<file path="config.mk">
export PLATFORM = asap7
export DESIGN_NAME = mem_wb_stage_buf
export DESIGN_NICKNAME = d
export VERILOG_FILES = /design/src/rtl/pipe_pkg.sv /design/src/rtl/skid_buf.sv /design/src/rtl/mem_wb_stage_buf.sv
export SDC_FILE = /design/constraint.sdc
export NUM_CORES = 1
export LEC_CHECK = 0
export BUFFER_PORTS_ARGS = -buffer_cell BUFx2_ASAP7_75t_R
export CELL_PAD_IN_SITES_DETAIL_PLACEMENT = 0
export CELL_PAD_IN_SITES_GLOBAL_PLACEMENT = 2
export CORE_AREA = 1 1 25.1 25.3
export CORNER = BC
export DETAILED_ROUTE_END_ITERATION = 6
export DIE_AREA = 0 0 26.1 26.3
export HOLD_SLACK_MARGIN = 8.0
export PLACE_DENSITY_LB_ADDON = 0.1
export SLEW_MARGIN = 20
export SYNTH_ARGS = -nofsm -noshare
export SYNTH_HDL_FRONTEND = slang
export SYNTH_SLANG_ARGS = --single-unit
</file>
<file path="constraint.sdc">
# times in ps, capacitances in fF
create_clock -name clk -period 310 [get_ports clk]
set_input_delay 62 -clock clk [delete_from_list [all_inputs] [get_ports clk]]
set_output_delay 62 -clock clk [all_outputs]
set_load 1 [all_outputs]
</file>
<file path="src/rtl/pipe_pkg.sv">
// Shared types and constants for the MEM/WB stage buffer and its skid buffer.
package pipe_pkg;

  localparam int unsigned CTRL_REGWRITE = 0;
  localparam int unsigned CTRL_MEMTOREG = 1;
  localparam int unsigned CTRL_BRTAKEN  = 2;

  localparam int unsigned DATA_W_DEF = 64;
  localparam int unsigned CTRL_W_DEF = 3;
  localparam int unsigned RD_W_DEF   = 5;

  typedef struct packed {
    logic [CTRL_W_DEF-1:0] ctrl;
    logic [RD_W_DEF-1:0]   rd;
    logic [DATA_W_DEF-1:0] rdata;
    logic [DATA_W_DEF-1:0] alu;
  } mem_wb_entry_t;

  // Encoding equals the number of held entries.
  typedef enum logic [1:0] {
    SB_EMPTY = 2'd0,
    SB_ONE   = 2'd1,
    SB_FULL  = 2'd2
  } sb_state_e;

endpackage

</file>
<file path="src/rtl/skid_buf.sv">
// Generic 2-entry valid/ready skid buffer with a registered in_ready and synchronous flush.
module skid_buf
  import pipe_pkg::*;
#(
  parameter int unsigned WIDTH = 8
) (
  input  logic             clk,
  input  logic             rst_n,
  input  logic             flush,
  input  logic             in_valid,
  output logic             in_ready,
  input  logic [WIDTH-1:0] in_data,
  output logic             out_valid,
  input  logic             out_ready,
  output logic [WIDTH-1:0] out_data,
  output logic [1:0]       occupancy
);

  sb_state_e        state_q, state_d;
  logic [WIDTH-1:0] h_q, s_q;
  logic             in_ready_q, out_valid_q;
  logic             accept, consume;
  logic             load_h_in, load_h_s, load_s;

  assign accept    = in_valid & in_ready_q;
  assign consume   = out_valid_q & out_ready;
  assign in_ready  = in_ready_q;
  assign out_valid = out_valid_q;
  assign out_data  = h_q;
  assign occupancy = state_q;

  // State and storage registers.
  always_ff @(posedge clk or negedge rst_n) begin
    if (!rst_n) begin
      state_q     <= SB_EMPTY;
      h_q         <= '0;
      s_q         <= '0;
      in_ready_q  <= 1'b1;
      out_valid_q <= 1'b0;
    end else begin
      state_q     <= state_d;
      in_ready_q  <= (state_d != SB_FULL);
      out_valid_q <= (state_d != SB_EMPTY);
      if (load_h_in) h_q <= in_data;
      else if (load_h_s) h_q <= s_q;
      if (load_s) s_q <= in_data;
    end
  end

  // Next state and load enables; flush overrides everything and drops any accept.
  always_comb begin
    state_d   = state_q;
    load_h_in = 1'b0;
    load_h_s  = 1'b0;
    load_s    = 1'b0;
    if (flush) begin
      state_d = SB_EMPTY;
    end else begin
      case (state_q)
        SB_EMPTY: begin
          if (accept) begin
            state_d   = SB_ONE;
            load_h_in = 1'b1;
          end
        end
        SB_ONE: begin
          if (accept && consume) begin
            load_h_in = 1'b1;
          end else if (accept) begin
            state_d = SB_FULL;
            load_s  = 1'b1;
          end else if (consume) begin
            state_d = SB_EMPTY;
          end
        end
        SB_FULL: begin
          if (consume) begin
            state_d  = SB_ONE;
            load_h_s = 1'b1;
          end
        end
        default: state_d = SB_EMPTY;
      endcase
    end
  end

endmodule

</file>
<file path="src/rtl/mem_wb_stage_buf.sv">
// MEM/WB pipeline stage with valid/ready skid buffering, flush, and a forwarding copy
// for the hazard unit.
module mem_wb_stage_buf
  import pipe_pkg::*;
#(
  parameter int unsigned DATA_W      = 64,
  parameter int unsigned CTRL_W      = 3,
  parameter int unsigned RD_W        = 5,
  parameter bit          FWD_NEGEDGE = 1'b1
) (
  input  logic              clk,
  input  logic              reset,
  input  logic              flush,
  input  logic              in_valid,
  output logic              in_ready,
  input  logic [CTRL_W-1:0] in_ctrl,
  input  logic [RD_W-1:0]   in_rd,
  input  logic [DATA_W-1:0] in_rdata,
  input  logic [DATA_W-1:0] in_alu,
  output logic              out_valid,
  input  logic              out_ready,
  output logic [CTRL_W-1:0] out_ctrl,
  output logic [RD_W-1:0]   out_rd,
  output logic [DATA_W-1:0] out_rdata,
  output logic [DATA_W-1:0] out_alu,
  output logic              fwd_valid,
  output logic [RD_W-1:0]   fwd_rd,
  output logic [DATA_W-1:0] fwd_alu,
  output logic [1:0]        occupancy
);

  localparam int unsigned PAY_W = CTRL_W + RD_W + 2 * DATA_W;

  logic [PAY_W-1:0] in_pay, out_pay;

  assign in_pay = {in_ctrl, in_rd, in_rdata, in_alu};
  assign {out_ctrl, out_rd, out_rdata, out_alu} = out_pay;

  skid_buf #(.WIDTH(PAY_W)) u_skid (
    .clk       (clk),
    .rst_n     (reset),
    .flush     (flush),
    .in_valid  (in_valid),
    .in_ready  (in_ready),
    .in_data   (in_pay),
    .out_valid (out_valid),
    .out_ready (out_ready),
    .out_data  (out_pay),
    .occupancy (occupancy)
  );

  if (FWD_NEGEDGE) begin : g_fwd_neg
    logic              fwd_valid_q;
    logic [RD_W-1:0]   fwd_rd_q;
    logic [DATA_W-1:0] fwd_alu_q;
    logic              accept;

    assign accept = in_valid & in_ready;

    // Half-cycle early copy of the entry being accepted at the coming posedge.
    always_ff @(negedge clk or negedge reset) begin
      if (!reset) begin
        fwd_valid_q <= 1'b0;
        fwd_rd_q    <= '0;
        fwd_alu_q   <= '0;
      end else begin
        fwd_valid_q <= accept & in_ctrl[CTRL_REGWRITE] & ~flush;
        fwd_rd_q    <= in_rd;
        fwd_alu_q   <= in_alu;
      end
    end

    assign fwd_valid = fwd_valid_q;
    assign fwd_rd    = fwd_rd_q;
    assign fwd_alu   = fwd_alu_q;
  end else begin : g_fwd_head
    assign fwd_valid = out_valid & out_ctrl[CTRL_REGWRITE];
    assign fwd_rd    = out_rd;
    assign fwd_alu   = out_alu;
  end

endmodule

</file>
==> results of run 1 <==
[layout make-up]
type,instances,area [um^2],area share
Tie cell,346,15.1,0.0508
Clock buffer,26,7.16,0.0240
Clock inverter,80,4.42,0.0148
Sequential cell,346,131,0.440
Tap cell,178,5.19,0.0174
Timing Repair Buffer,544,44.2,0.148
Multi-Input combinational cell,698,75.6,0.254
Inverter,349,15.4,0.0515
[critical path: stages, from the launching register on]
cell         delay (ps)
DFFASRHQNx1          44
INVx1                 9
BUFx3                13
[power groups by stage]
| stage | clock, mW | combinational, mW | sequential, mW |
|---|---|---|---|
| after detailed placement | 0.0683 | 1.54 | 2.63 |
| final | 1.46 | 1.59 | 2.60 |
| after floorplan | 0.0683 | 1.12 | 2.59 |
| after global placement | 0.0683 | 1.53 | 2.63 |
| after global routing | 1.54 | 1.68 | 2.63 |
| after CTS | 1.48 | 1.59 | 2.60 |
[cell families (layout without fill, tap and decap cells)]
group,count (synthesis),after routing,synth area share
compound gates,413,413,0.214
flops,346,346,0.558
simple gates,285,285,0.107
buf+inv,485,999,0.120
other cells,1,346,0.000186
[metal layers]
metal	vias to the layer above	GRT usage
M1	6438	-
M2	10100	0.250
M3	1146	0.200
M4	224	0.0255
M5	0	0.0237
M6	0	0
M7	-	0
[flip-flops by register name, indices dropped and copies added, names as in the netlist]
register,flops
u_skid.occupancy,2
u_skid.out_data,136
u_skid.out_valid,1
u_skid.in_ready,1
fwd_alu,64
fwd_valid,1
fwd_rd,5
u_skid.s_q,136
[per-stage QoR]
step	power, mW	setup slack, ps
global placement	4.23	18.0
floorplan	3.77	46.5
CTS	5.67	-54.8
detailed placement	4.24	17.1
global route	5.84	-60.8
finish	5.64	-52.1
[repair_timing]
action,in CTS,in global routing
hold endpoints to repair,119,14
gates resized for setup,70,0
cloned,0,0
setup buffers,0,0
hold buffers,118,14
setup endpoints to repair,70,70
[placed cells by master (no fill, tap or decap)]
master          n
NAND3x1         1
AO32x1        136
CKINVDCx6p67    1
OR4x2           1
INVx5           4
AND5x2          1
BUFx4           1
AOI211x1        1
DFFASRHQNx1   346
AO21x1          1
INVx3           4
OR3x1         138
AO21x2          1
INVx4           1
BUFx24          2
BUFx8           5
AND4x2          1
BUFx4f          1
INVx1         416
CKINVDCx5p33    1
AOI22x1       136
BUFx6f         31
BUFx16f        18
AND4x1          2
AND2x2          1
AO221x1         1
OA21x2        136
NAND2x1       138
TIEHIx1       346
OR5x2           1
INVx2           2
NOR2x2          1
BUFx12          2
BUFx3          99
BUFx2         411
OA211x2         1
[final timing paths]
path / from / end / slack, ps / cells past startpoint
max in group asynchronous: reset / fwd_rd[3]$_DFF_NN0_ / 95 / 3
min: in_alu[10] / u_skid.out_data[10]$_DFFE_PN0P_ / 11 / 2
max: fwd_valid$_DFF_NN0_ / fwd_valid / -52 / 2
min reg2reg: u_skid.s_q[91]$_DFFE_PN0P_ / u_skid.out_data[91]$_DFFE_PN0P_ / 49 / 2
max reg2reg: u_skid.occupancy[0]$_DFF_PN0_ / u_skid.out_data[27]$_DFFE_PN0P_ / 11 / 4
min in group asynchronous: reset / u_skid.out_data[79]$_DFFE_PN0P_ / 24 / 3
==> impl_metrics.env, run 1 <==
export IMPL_fillers=3091
export IMPL_root_buffer="BUFx8"
export IMPL_cts_buffer_depth=3
export IMPL_comb_power_share=0.281
export IMPL_power_leakage_nw=137
export IMPL_wire_per_inst_um=2.31
export IMPL_vias=17900
export IMPL_die_area_um2=686
export IMPL_ant_nets=0
export IMPL_critical_path_class="reg2out"
export IMPL_die_w_um=26.1
export IMPL_cts_tree="built"
export IMPL_start_kind="flop"
export IMPL_synth_area_per_cell_um2=0.154
export IMPL_highest_layer="M5"
export IMPL_grt_max_degree=184
export IMPL_final_cell_area_um2=298
export IMPL_antenna_cells=0
export IMPL_setup_slack_ps=-52.1
export IMPL_hp_class="in2reg"
export IMPL_syn_area_um2=235
export IMPL_crit_required_ps=248
export IMPL_ys_top_cells_by_count="346 x DFFASRHQNx1, 346 x INVx1, 138 x NAND2x1, 138 x OR3x1"
export IMPL_internal_power_mw=3.79
export IMPL_fin_skew_ps=6.77
export IMPL_drc=0
export IMPL_postSynth_asyncResetShare=1.00
export IMPL_p_sw_mw=1.85
export IMPL_h_tree_depth=1
export IMPL_io_pins=351
export IMPL_synth_seq_cells=346
export IMPL_powerDensity_nw_per_um2=18900
export IMPL_wl_um=5930
export IMPL_failed_checks="setup timing"
export IMPL_drt_initial_drc_count=412
export IMPL_grt_pass1_wl_um=9050
export IMPL_layout_drive_gt1_share=0.304
export IMPL_overflow=0
export IMPL_yosysSeqAreaShare=0.558
export IMPL_netlist_instances=1530
export IMPL_finalSetupViolCount=70
export IMPL_yosys_warnings=1
export IMPL_worstMarginPinSlew_ps=274
export IMPL_slew_violations=0
export IMPL_relSlewSlack=0.143
export IMPL_arrival_ps=300
export IMPL_drv_cap=0
export IMPL_vias_per_cell=6.97
export IMPL_initial_core_util=0.407
export IMPL_synthFlopType="DFFASRHQNx1"
export IMPL_port_buffers=350
export IMPL_status="finished, violations left"
export IMPL_clk_pin_slew_worst_paths_ps=14
export IMPL_pwr_share_clk=0.258
export IMPL_clock_latency_ps=70
export IMPL_switching_share=0.329
export IMPL_finalSetupTns_ps=-2961
export IMPL_m4_length_um=598
export IMPL_dp_cells=2330
export IMPL_seq_power_share=0.461
export IMPL_syn_to_final_growth_pct=27.0
export IMPL_final_cells=2567
export IMPL_cts_sinks=346
export IMPL_wl_m2_um=2310
export IMPL_synth_top_area_frac=0.558
export IMPL_yosys_top_cells_area="DFFASRHQNx1 56%, AOI22x1 8.4%, AO32x1 6.8%, INVx1 6.4%, OA21x2 5.9%"
export IMPL_die_y_um=26.3
export IMPL_synth_top_cell_by_area="DFFASRHQNx1"
export IMPL_irDropWorstVdd_uv=5970
export IMPL_rsz0062_at_grt="true"
export IMPL_m3_length_um=2810
export IMPL_dr_pass1_iters=4
export IMPL_gp_congestion=0.546
export IMPL_cp_max_fo=1
export IMPL_nNetsFinal=2516
export IMPL_cts_inserted_buffers=20
export IMPL_fin_util=0.516
export IMPL_core_area_um2=577
export IMPL_finalHoldViolations=0
export IMPL_grt_util_all_layers=0.101
export IMPL_place_area_um2=276
export IMPL_row_count=89
export IMPL_timing_hold_ws_ps=11.0
export IMPL_dp_hpwl_um=3910
export IMPL_end_kind="output port"
export IMPL_grt_pass1_vias=16200
export IMPL_synthDistinctLibCells=28
(Power assumes the default switching activity.)
==> inputs of run 2 (changes only) <==
--- a/config.mk
+++ b/config.mk
@@ -8,10 +8,11 @@
 export BUFFER_PORTS_ARGS = -buffer_cell BUFx2_ASAP7_75t_R
 export CELL_PAD_IN_SITES_DETAIL_PLACEMENT = 0
 export CELL_PAD_IN_SITES_GLOBAL_PLACEMENT = 2
-export CORE_AREA = 1 1 25.1 25.3
+export CORE_AREA = 1 1 24.8 25
 export CORNER = BC
+export CTS_BUF_LIST = BUFx4_ASAP7_75t_R
 export DETAILED_ROUTE_END_ITERATION = 6
-export DIE_AREA = 0 0 26.1 26.3
+export DIE_AREA = 0 0 25.8 26
 export HOLD_SLACK_MARGIN = 8.0
 export PLACE_DENSITY_LB_ADDON = 0.1
 export SLEW_MARGIN = 20
==> run 2 against run 1 <==
Compared with the run above:
- the flow still finishes with violations (setup timing)
- clock skew up 0.41 ps
- utilization is 2.3 points higher
- non-clock buffer count grew 74
- wire length grew 0.62%
- die area decreased by 2.3%
- total power up 1.4%
- sequential power hardly changed
- register-to-register slack better by 47 ps
- first-iteration DRC count up 15%
- cell area rose by 2.1%
- count of clock-buffer cells in the layout rose by 62
- flip-flop and latch count did not move
==> impl_metrics.env, run 2 (same netlist as run 1, synthesis figures left out) <==
export IMPL_status="finished, violations left"
export IMPL_failed_checks="setup timing"
export IMPL_wl_um=5960
export IMPL_end_kind="output port"
export IMPL_initial_core_util=0.416
export IMPL_io_pins=351
export IMPL_cts_buffer_depth=3
export IMPL_cp_max_fo=1
export IMPL_startpoint="fwd_alu[12]$_DFF_NN0_"
export IMPL_powerDensity_nw_per_um2=18800
export IMPL_grt_max_degree=94
export IMPL_max_stage_delay_ps=37
export IMPL_cp_slowest_cell="DFFASRHQNx1"
export IMPL_hp_class="in2reg"
export IMPL_gp_congestion=0.548
export IMPL_root_buffer="BUFx4"
export IMPL_dp_hpwl_um=3850
export IMPL_final_common_cell="BUFx2"
export IMPL_nNetsFinal=2636
export IMPL_fillers=3116
export IMPL_fin_skew_ps=7.18
export IMPL_critical_path_class="reg2out"
export IMPL_setup_slack_ps=-52.0
export IMPL_cp_cell_sequence="INVx1, BUFx3"
export IMPL_vias=18700
export IMPL_drc=0
export IMPL_vias_per_cell=6.88
export IMPL_grt_util_all_layers=0.106
export IMPL_grt_pass1_vias=17000
export IMPL_rsz0062_at_grt="true"
export IMPL_die_y_um=26
export IMPL_timing_hold_ws_ps=14.2
export IMPL_cts_tree="built"
export IMPL_clock_latency_ps=79
export IMPL_arrival_ps=300
export IMPL_port_buffers=350
export IMPL_slew_violations=0
export IMPL_wire_per_inst_um=2.19
export IMPL_die_w_um=25.8
export IMPL_r2r_start="u_skid.occupancy[0]$_DFF_PN0_"
export IMPL_irDropWorstVdd_uv=4020
export IMPL_drt_initial_drc_count=474
export IMPL_overflow=0
export IMPL_dr_pass1_iters=4
export IMPL_crit_required_ps=248
export IMPL_finalSetupViolCount=70
export IMPL_ant_nets=0
export IMPL_min_from="in_alu[8]"
export IMPL_cts_inserted_buffers=66
export IMPL_row_count=88
export IMPL_relSlewSlack=0.479
export IMPL_clk_pin_slew_worst_paths_ps=14
export IMPL_drv_cap=0
export IMPL_grt_pass1_wl_um=9170
export IMPL_worstMarginPinSlew_ps=167
export IMPL_die_area_um2=671
export IMPL_postCtsSetupBuffers=0
export IMPL_start_kind="flop"
export IMPL_power_total_mw=5.72
export IMPL_power_leakage_nw=137
export IMPL_syn_to_final_growth_pct=29.7
export IMPL_finalHoldViolations=0
export IMPL_layout_drive_gt1_share=0.344
export IMPL_cts_sinks=346
export IMPL_antenna_cells=0
export IMPL_h_tree_depth=3
export IMPL_core_area_um2=565
export IMPL_layout_common_cells="488 x BUFx2, 426 x INVx1, 346 x DFFASRHQNx1, 346 x TIEHIx1"
-- run 2: cell count changes in the layout (fill, tap and decap cells not counted), sizes merged --
cell	before	now
BUF	570	706
CKINVDC	2	0
INV	427	452
-- run 2: area by class of cell --
cell class / count / area (um^2) / area share
multi-input cells: 698 / 75.6 / 0.248
flip-flops and latches: 346 / 131 / 0.431
tie cells: 346 / 15.1 / 0.0497
well taps: 176 / 5.13 / 0.0169
inverters: 349 / 15.4 / 0.0504
repair buffers: 618 / 48.3 / 0.158
clock buffers: 88 / 8.98 / 0.0295
clock inverters: 103 / 4.90 / 0.0161
-- run 2: critical path, delay by kind of cell (launching register included) --
family | cells | cell delay, ps
flops | 1 | 37
buf+inv | 2 | 22
-- run 2: timing repair --
item	4_1_cts	5_1_grt
endpoints found under the hold margin	147	33
hold buffers	176	33
resized for setup	70	0
setup endpoints to repair	70	70
-- run 2: path summary, 6_finish.rpt --
check / endpoint / slack (ps) / depth (start not counted)
worst max-delay path: fwd_alu[12] / -52 / 2
worst min-delay path: u_skid.out_data[8]$_DFFE_PN0P_ / 14 / 3
worst max register to register: u_skid.out_data[11]$_DFFE_PN0P_ / 58 / 4
worst min register to register: u_skid.out_data[2]$_DFFE_PN0P_ / 48 / 2
max in group asynchronous: fwd_alu[24]$_DFF_NN0_ / 87 / 3
min in group asynchronous: u_skid.out_data[72]$_DFFE_PN0P_ / 21 / 3
-- run 2: power breakdown --
part / internal (mW) / switching, mW / total, mW / leakage, nW
clock: 0.750 / 0.767 / 1.52 / 8.82
sequential: 2.22 / 0.380 / 2.60 / 41.0
combinational: 0.859 / 0.745 / 1.60 / 87.6
total: 3.83 / 1.89 / 5.72 / 137
-- run 2: stage by stage --
stage                     cell area [um^2]  setup WS [ps]  TNS [ps]   util  cells
after detailed placement               274           17.3         0  0.486   2325
after global placement                 274           17.5         0  0.486   2325
after global routing                   305          -63.7     -4138  0.539   2724
after floorplan                        250           46.5         0      -   1875
final                                  305          -52.0     -3443  0.539   2724
after CTS                              302          -58.6     -3860  0.535   2691
-- run 2: metal layers --
layer | wire, um | part of all wire | track usage | up-vias
M3 | 2860 | 0.48 | 0.204 | 1173
M4 | 593 | 0.099 | 0.0314 | 273
M2 | 2280 | 0.38 | 0.253 | 10600
M7 | 0 | 0 | 0 | -
M1 | - | - | - | 6717
M6 | 0 | 0 | 0 | 0
M5 | 225 | 0.038 | 0.0334 | 0
